## src/rtl/reg_enable_seq.sv

```systemverilog
// Registered, handshaked one-hot register write-enable sequencer (pulse, then optional gap).
// Optional write-lock mask enabled by defining REG_ENABLE_SEQ_LOCK_EN.
module reg_enable_seq #(
  parameter int NUM_REGS  = 8,
  parameter int SEL_W     = 3,
  parameter int PULSE_CYC = 1,
  parameter int GAP_CYC   = 0
) (
  input  logic                clk,
  input  logic                rst_n,
  input  logic                req_valid,
  input  logic [SEL_W-1:0]    reg_num,
`ifdef REG_ENABLE_SEQ_LOCK_EN
  input  logic                lock_wr,
  input  logic [NUM_REGS-1:0] lock_mask,
`endif
  output logic                req_ready,
  output logic [NUM_REGS-1:0] reg_enable,
  output logic                done,
  output logic                err
);

  localparam int MAXC  = (PULSE_CYC > GAP_CYC) ? PULSE_CYC : GAP_CYC;
  localparam int CNT_W = (MAXC < 1) ? 1 : $clog2(MAXC + 1);
  localparam logic [CNT_W-1:0] PULSE_LD = CNT_W'(PULSE_CYC - 1);
  localparam logic [CNT_W-1:0] GAP_LD   = CNT_W'((GAP_CYC > 0) ? GAP_CYC - 1 : 0);
  localparam logic [SEL_W:0]   NR       = (SEL_W + 1)'(NUM_REGS);

  typedef enum logic [1:0] {IDLE, PULSE, GAP} state_t;

  state_t              state_q, state_d;
  logic [CNT_W-1:0]    cnt_q, cnt_d;
  logic [NUM_REGS-1:0] en_q, en_d;
  logic                err_q, err_d;
  logic                in_range;
  logic                locked;
  logic [NUM_REGS-1:0] sel_oh;

  // Index 0 maps to the MSB.
  function automatic logic [NUM_REGS-1:0] onehot(input logic [SEL_W-1:0] k);
    logic [NUM_REGS-1:0] oh;
    oh = '0;
    for (int i = 0; i < NUM_REGS; i++) begin
      if (k == SEL_W'(i)) oh[NUM_REGS-1-i] = 1'b1;
    end
    return oh;
  endfunction

  assign sel_oh   = onehot(reg_num);
  assign in_range = ({1'b0, reg_num} < NR);

`ifdef REG_ENABLE_SEQ_LOCK_EN
  logic [NUM_REGS-1:0] lock_q;

  always_ff @(posedge clk or negedge rst_n) begin
    if (!rst_n)       lock_q <= '0;
    else if (lock_wr) lock_q <= lock_mask;
  end

  // Same-edge lock writes take effect only for later requests.
  assign locked = |(sel_oh & lock_q);
`else
  assign locked = 1'b0;
`endif

  always_ff @(posedge clk or negedge rst_n) begin
    if (!rst_n) begin
      state_q <= IDLE;
      cnt_q   <= '0;
      en_q    <= '0;
      err_q   <= 1'b0;
    end else begin
      state_q <= state_d;
      cnt_q   <= cnt_d;
      en_q    <= en_d;
      err_q   <= err_d;
    end
  end

  always_comb begin
    state_d = state_q;
    cnt_d   = cnt_q;
    en_d    = en_q;
    err_d   = 1'b0;
    case (state_q)
      IDLE: begin
        en_d = '0;
        if (req_valid) begin
          if (in_range && !locked) begin
            state_d = PULSE;
            en_d    = sel_oh;
            cnt_d   = PULSE_LD;
          end else begin
            err_d = 1'b1;
          end
        end
      end
      PULSE: begin
        if (cnt_q == '0) begin
          en_d = '0;
          if (GAP_CYC > 0) begin
            state_d = GAP;
            cnt_d   = GAP_LD;
          end else begin
            state_d = IDLE;
          end
        end else begin
          cnt_d = cnt_q - 1'b1;
        end
      end
      GAP: begin
        en_d = '0;
        if (cnt_q == '0) state_d = IDLE;
        else             cnt_d   = cnt_q - 1'b1;
      end
      default: begin
        state_d = IDLE;
        en_d    = '0;
        cnt_d   = '0;
      end
    endcase
  end

  assign req_ready  = (state_q == IDLE);
  assign reg_enable = en_q;
  assign done       = (state_q == PULSE) && (cnt_q == '0);
  assign err        = err_q;

endmodule
```

## config.mk

```make
export PLATFORM = ihp-sg13g2
export DESIGN_NAME = reg_enable_seq
export DESIGN_NICKNAME = d
export VERILOG_FILES = /design/src/rtl/reg_enable_seq.sv
export SDC_FILE = /design/constraint.sdc
export NUM_CORES = 1
export LEC_CHECK = 0
export ABC_CLOCK_PERIOD_IN_PS = 800
export BUFFER_PORTS_ARGS = -buffer_cell sg13g2_buf_2
export CAP_MARGIN = 10
export CORE_AREA = 18 18 81 84
export CTS_CLUSTER_SIZE = 7
export DETAILED_ROUTE_END_ITERATION = 6
export DIE_AREA = 0 0 99 102
export GPL_TIMING_DRIVEN = 0
export SLEW_MARGIN = 20
export SYNTH_ARGS = -nofsm -noshare
export SYNTH_HDL_FRONTEND = slang
export SYNTH_SLANG_ARGS = --single-unit
```

## constraint.sdc

```tcl
create_clock -name clk -period 0.8 [get_ports clk]
set_clock_uncertainty 0.15 [all_clocks]
set_input_delay 0.16 -clock clk [delete_from_list [all_inputs] [get_ports clk]]
set_output_delay 0.16 -clock clk [all_outputs]
set_load 0.1 [all_outputs]
```

# After elaboration in Yosys (flattened, before gate mapping)
# Cells that the tools add are included.
# word_totals
regBits,11
inputBits,6
out_inout_bits,11
elab_cells,39
# op_classes
n_addsub,1
n_eq_ne,12
muxes,17
bitwise_logic,1
reduce_logical,5
# ops
operator,n
$mux 8,2
$pmux 8 s2,1
$eq 3x3->1 const B,4
$mux 1,10
$eq 3x2->1 const B,2
$ne 2x2->1 const B,3
$mux 2,2
$pmux 2 s2,1
$eq 3x1->1 const B,1
$logic_not 3->1,1
$eq 2x1->1 const B,1
$eq 2x2->1 const B,1
$logic_not 2->1,1
$pmux 1 s2,1
$reduce_and 2->1,1
$reduce_or 2->1,1
$logic_and 1x1->1,1
$not 1->1,1
$sub 1x1->1 const B,1

# Depth between registers and ports, before layout
# Gate-level depths: netlist of the first run.
# depth
word_depth,4
mapped_depth,2

# Least setup slack after synthesis of the first run
# OpenSTA, ideal clock, no wires.
# synth_timing
path_kind,register to output
startpoint,register state_q[0]
endpoint,output req_ready
arrival_time_ps,923
path_slack_ps,-433
path_stages_with_launch,2
path_buffers,0
cell_sequence,dfrbpq_1 > inv_1
# synth_between
elab_chain_len,1
# synth_rtl
element,line,source
start: declaration,31,"state_t state_q, state_d;"
start signal: assignment,73,state_q <= state_d;
$logic_not 2->1,124,assign req_ready = (state_q == IDLE);
end: declaration,17,"output logic req_ready,"
# No other way between the ends.

# Worst setup path after layout of the first run
# Ends and elaborated chain as after synthesis.

==> flow_summary.json, run 1 <==
{
  "status": "finished with violations",
  "violations": "negative setup slack",
  "clkSinkCount": 9,
  "leakage_nw": 197,
  "rr_startpoint": "state_q[0]",
  "final_cells": 48,
  "start_util_pct": 14.8,
  "min-delay-start": "reg_num[0]",
  "min_path_type": "input port to register",
  "wl_um": 1090,
  "crit_family": "flip-flops",
  "cap_violations": 0,
  "total_power_uw": 937,
  "die_area_mm2": 0.0101,
  "crit_path_end_kind": "primary output",
  "cp-start-kind": "register",
  "cts_made_buffers": 3,
  "tightest_slew_ns": 0.208,
  "clk_path_buf_depth": 2,
  "drtIter0Drc": 20,
  "syn_area_um2": 595,
  "die_h_um": 102,
  "rsz0062_at_grt": "true",
  "avgRoutedWirePerCell_um": 22.8,
  "vias": 222,
  "place_inst": 42,
  "powerDensity_mw_per_mm2": 948,
  "grt-ovfl-total": 0,
  "dieWidth_um": 99,
  "std_cell_rows": 17,
  "cp_slowest_cell": "dfrbpq_2",
  "grt_pass1_wl_um": 1750,
  "grt_usage_pct": 1.77,
  "critPathKind": "register to primary output",
  "path_clk_slew_ns": 0.05,
  "synthCells": 26,
  "syn_to_final_growth_pct": 66.2,
  "crit_fanout": 4,
  "period_share_pct": 102,
  "finalNetCount": 55,
  "antenna_left": 0,
  "drv_slew": 0,
  "synth_area_per_cell_um2": 22.9,
  "path_buf_inv": 2,
  "cp.arrival_ns": 0.51,
  "finalCriticalPeriod_ns": 0.819,
  "holdBufCountCts": 0,
  "setup_ws_ns": -0.0195,
  "synth_warnings": 1,
  "core_mm2": 0.00401,
  "cp_slowest_stage_delay_ns": 0.23,
  "setup_tns_ns": -0.0339,
  "timing_hold_violations_final": 0,
  "clock.fmax_ghz": 1.22,
  "critPathLaunch": "state_q[0]",
  "cts-root-buf": "buf_2",
  "port_buffers": 15,
  "drive_above_1_share_pct": 56.3,
  "fin_hold_ws_ns": 0.00758,
  "relSlewSlack_pct": 91.7,
  "antenna_cells": 0,
  "postLayoutCellArea_um2": 989,
  "gp_congestion": 0.489,
  "finalSetupViolCount": 2,
  "num_io_pins": 17,
  "taps": 0,
  "ir_drop_v": 0.00236,
  "clk_latency_ns": 0.15,
  "crit_chain": "inv_4 -> buf_16",
  "ys_seq_elements": 9,
  "routed_via_density": 4.63,
  "route.detailed.drc": 0,
  "syn-num-nets": 32,
  "placed_cell_area_um2": 753,
  "antenna_found_initial": 0,
  "h-tree-depth": 1,
  "worstPathRequired_ns": 0.49,
  "grt_pass1_vias": 267,
  "yosysSeqAreaShare_pct": 74.1,
  "ys_types": 12,
  "cts_tree": "done",
  "hpwl_um": 911,
  "drv_fanout": 0,
  "firstDrtPassIters": 2,
  "grt_max_degree": 9
}
## cells in the mapped netlist
master	count	area, um^2
dfrbpq_1	9	441
nor2_1	3	21.8
nor3_1	3	27.2
inv_1	2	10.9
nand2b_1	2	18.1
buf_1	1	7.26
nand2_1	1	7.26
nand2b_2	1	14.5
nand3b_1	1	12.7
nor3_2	1	16.3
nor4_1	1	10.9
tielo	1	7.26
## state kept, by name, summed over array words and instances (netlist names)
register and cells:
state_q 1, reg_enable 8
## cells by family after synthesis
family,Yosys count,share of synthesized area (%)
buf+inv,3,3.05
flops,9,74.1
other cells,1,1.22
simple gates,13,21.6
## final cells by class
class / instances / area, um^2
plain buffers: 1 / 7.26
clock buffers: 3 / 27.2
clock inverters: 1 / 5.44
fillers: 277 / 3020
inverters: 2 / 16.3
multi-input cells: 13 / 154
flip-flops and latches: 9 / 446
tie cells: 1 / 7.26
repair buffers: 18 / 325
## report_power, final
group	switching (mW)	internal (mW)	total [mW]
clock network	0.0877	0.0779	0.166
registers	0.00662	0.621	0.628
logic	0.0902	0.0530	0.143
## layer usage
layer / vias up / global-route usage, % / wire (um)
Metal2: 89 / 3.95 / 478
Metal3: 0 / 3.20 / 613
Metal1: 133 / - / -
Metal5: - / 0 / 0
Metal4: 0 / 0 / 0
## repair_timing
item | 4_1_cts | 5_1_grt
pin swaps | 0 | 1
endpoints found under the hold margin | 0 | 1
setup buffers | 0 | 2
gates resized for setup | 21 | 4
setup endpoints to repair | 10 | 16
## cell usage in the layout, fill, tap and decap left out, drive strengths merged
| cell type | instances |
|---|---|
| nand2 | 1 |
| nand2b | 3 |
| tielo | 1 |
| nor3 | 4 |
| nand3b | 1 |
| inv | 3 |
| dfrbpq | 9 |
| buf | 22 |
| nor4 | 1 |
| nor2 | 3 |
## worst paths after layout
kind | to | slack (ns) | cells after the start
setup / recovery | req_ready | -0.02 | 2
hold / removal | reg_enable[3] | 0.008 | 2
setup reg to reg | reg_enable[3] | 0.02 | 3
hold reg to reg | state_q[0] | 0.28 | 2
max in group asynchronous | reg_enable[4] | 0.20 | 2
min in group asynchronous | reg_enable[6] | 0.03 | 1
## through the flow
| stage | setup slack (ns) | utilization (%) |
|---|---|---|
| 2_1_floorplan | -0.0667 | - |
| 3_3_place_gp | 0.0000138 | 18.6 |
| 3_5_place_dp | -0.00348 | 18.8 |
| 4_1_cts | -0.0311 | 23.8 |
| 5_1_grt | -0.0715 | 24.7 |
| 6_report | -0.0195 | 24.7 |
Power figures use the tool's default switching activity.
==> inputs of run 2 (changes only) <==
--- a/config.mk
+++ b/config.mk
@@ -5,7 +5,7 @@
 export SDC_FILE = /design/constraint.sdc
 export NUM_CORES = 1
 export LEC_CHECK = 0
-export ABC_CLOCK_PERIOD_IN_PS = 800
+export ABC_CLOCK_PERIOD_IN_PS = 1000
 export BUFFER_PORTS_ARGS = -buffer_cell sg13g2_buf_2
 export CAP_MARGIN = 10
 export CORE_AREA = 18 18 81 84
@@ -17,3 +17,4 @@
 export SYNTH_ARGS = -nofsm -noshare
 export SYNTH_HDL_FRONTEND = slang
 export SYNTH_SLANG_ARGS = --single-unit
+export TNS_END_PERCENT = 1
==> constraint.sdc (replaced) <==
create_clock -name clk -period 1 [get_ports clk]
set_clock_uncertainty 0.15 [all_clocks]
set_input_delay 0.2 -clock clk [delete_from_list [all_inputs] [get_ports clk]]
set_output_delay 0.2 -clock clk [all_outputs]
set_load 0.1 [all_outputs]
==> run 2 against run 1 <==
The run now ends clean. Combinational power decreased by 39%. Setup slack improved by 0.077 ns. Die area unchanged. Sequential power decreased by 20%. Register-to-register slack improved by 0.21 ns. Clock-buffer cell count unchanged. Core utilization decreased by 5.2 points. Final cell count decreased by 4.2%. Clock power decreased by 22%. Routed wire length decreased by 0.82%. Sequential cell count unchanged. Via count increased by 2.3%. Highest routed layer unchanged.
==> flow_summary.json, run 2 (same netlist as run 1, synthesis figures left out) <==
{
  "status": "completed",
  "cap_violations": 0,
  "final_util_pct": 19.4,
  "whs_endpoint": "reg_enable[6]",
  "cts_made_buffers": 3,
  "h-tree-depth": 1,
  "cts-root-buf": "buf_2",
  "relSlewSlack_pct": 91.3,
  "reg2reg_to": "reg_enable[3]",
  "fin_hold_ws_ns": 0.0480,
  "wl_metal4_um": 0,
  "drive_above_1_share_pct": 47.8,
  "route.detailed.drc": 0,
  "port_buffers": 15,
  "ctsResizeCount": 0,
  "clock.fmax_ghz": 1.06,
  "timing_hold_violations_final": 0,
  "r2r_setup_slack_ns": 0.23,
  "antenna_left": 0,
  "final_cell_mix": "18 x buf_2, 8 x dfrbpq_1, 3 x nor3_1, 3 x nor2_1",
  "antenna_cells": 0,
  "antenna_found_initial": 0,
  "grt-ovfl-total": 0,
  "rr_startpoint": "state_q[0]",
  "crit_family": "flip-flops",
  "path_clk_slew_ns": 0.05,
  "dieWidth_um": 99,
  "powerDensity_mw_per_mm2": 921,
  "vias": 227,
  "syn_to_final_growth_pct": 30.8,
  "taps": 0,
  "crit_fanout": 4,
  "clk_latency_ns": 0.15,
  "path_buf_inv": 1,
  "largest_reg_flops": 8,
  "drv_slew": 0,
  "hpwl_um": 907,
  "clkSinkCount": 9,
  "start_util_pct": 14.8,
  "worstPathRequired_ns": 0.65,
  "min_path_type": "input port to register",
  "rsz0062_at_grt": "false",
  "route.metal3.wl_um": 634,
  "drv_fanout": 0,
  "grt_max_degree": 9,
  "filler_cell_count": 293,
  "wl_um": 1080,
  "cts_tree": "done",
  "routed_via_density": 4.93,
  "rr_worst_depth": 2,
  "std_cell_rows": 17,
  "cts_setup_buffers": 0,
  "drt-metal2-wl_um": 448,
  "grt_pass1_vias": 284,
  "crit_chain": "buf_2",
  "crit_path_end_kind": "primary output",
  "cp_slowest_stage_delay_ns": 0.22,
  "gp_congestion": 0.473,
  "finalSetupViolCount": 0,
  "ir_drop_v": 0.00198,
  "die_area_mm2": 0.0101,
  "min-delay-start": "reg_num[2]",
  "critPathKind": "register to primary output",
  "num_io_pins": 17,
  "cp_slowest_cell": "dfrbpq_2",
  "hold_depth": 2,
  "setup_tns_ns": 0,
  "finalCriticalPeriod_ns": 0.942,
  "drtIter0Drc": 13,
  "cp-start-kind": "register",
  "tightest_slew_ns": 0.219,
  "grt_usage_pct": 1.72,
  "core_mm2": 0.00401,
  "leakage_nw": 203,
  "period_share_pct": 94.2,
  "firstDrtPassIters": 3,
  "clk_path_buf_depth": 2,
  "finalNetCount": 53,
  "grt_pass1_wl_um": 1740,
  "layout_commonest_cell": "buf_2",
  "cp.arrival_ns": 0.59,
  "avgRoutedWirePerCell_um": 23.5,
  "critPathLaunch": "state_q[0]",
  "holdBufCountCts": 0,
  "die_h_um": 102
}
-- run 2: changes by cell type in the layout (fill, tap and decap cells not counted), sizes merged --
cell	change
buf	-2
-- run 2: worst max-delay path by stage --
stage                          to  slack, ns  cells past startpoint
global route                 done       0.01                      1
detailed placement  reg_enable[3]       0.16                      3
floorplan           reg_enable[3]       0.13                      2
CTS                          done       0.04                      1
global placement    reg_enable[3]       0.16                      3
finish                       done       0.06                      1
-- run 2: per-layer routing --
metal   GRT usage [%]  part of all wire [%]
Metal2           3.62                    41
Metal3           3.27                    59
Metal4              0                     0
Metal5              0                     0
-- run 2: metrics by stage --
| stage | setup slack (ns) | instance area, um^2 | std cells | power (mW) |
|---|---|---|---|---|
| 2_1_floorplan | 0.131 | 602 | 26 | 0.568 |
| 3_3_place_gp | 0.164 | 738 | 41 | 0.593 |
| 3_5_place_dp | 0.161 | 746 | 42 | 0.595 |
| 4_1_cts | 0.0424 | 778 | 46 | 0.724 |
| 5_1_grt | 0.0120 | 778 | 46 | 0.748 |
| 6_report | 0.0580 | 778 | 46 | 0.717 |
-- run 2: report_power, final --
| part | switching [mW] | internal, mW | total (mW) |
|---|---|---|---|
| clock network | 0.0674 | 0.0623 | 0.130 |
| logic | 0.0680 | 0.0195 | 0.0875 |
| registers | 0.00319 | 0.496 | 0.500 |
| total | 0.139 | 0.578 | 0.717 |
-- run 2: final cells by class --
| class | count | area [um^2] | area share (%) |
|---|---|---|---|
| Buffer | 1 | 7.26 | 0.932 |
| Clock buffer | 3 | 27.2 | 3.50 |
| Clock inverter | 1 | 5.44 | 0.699 |
| Inverter | 2 | 16.3 | 2.10 |
| Multi-Input combinational cell | 13 | 129 | 16.6 |
| Sequential cell | 9 | 443 | 56.9 |
| Tie cell | 1 | 7.26 | 0.932 |
| Timing Repair Buffer | 16 | 143 | 18.4 |
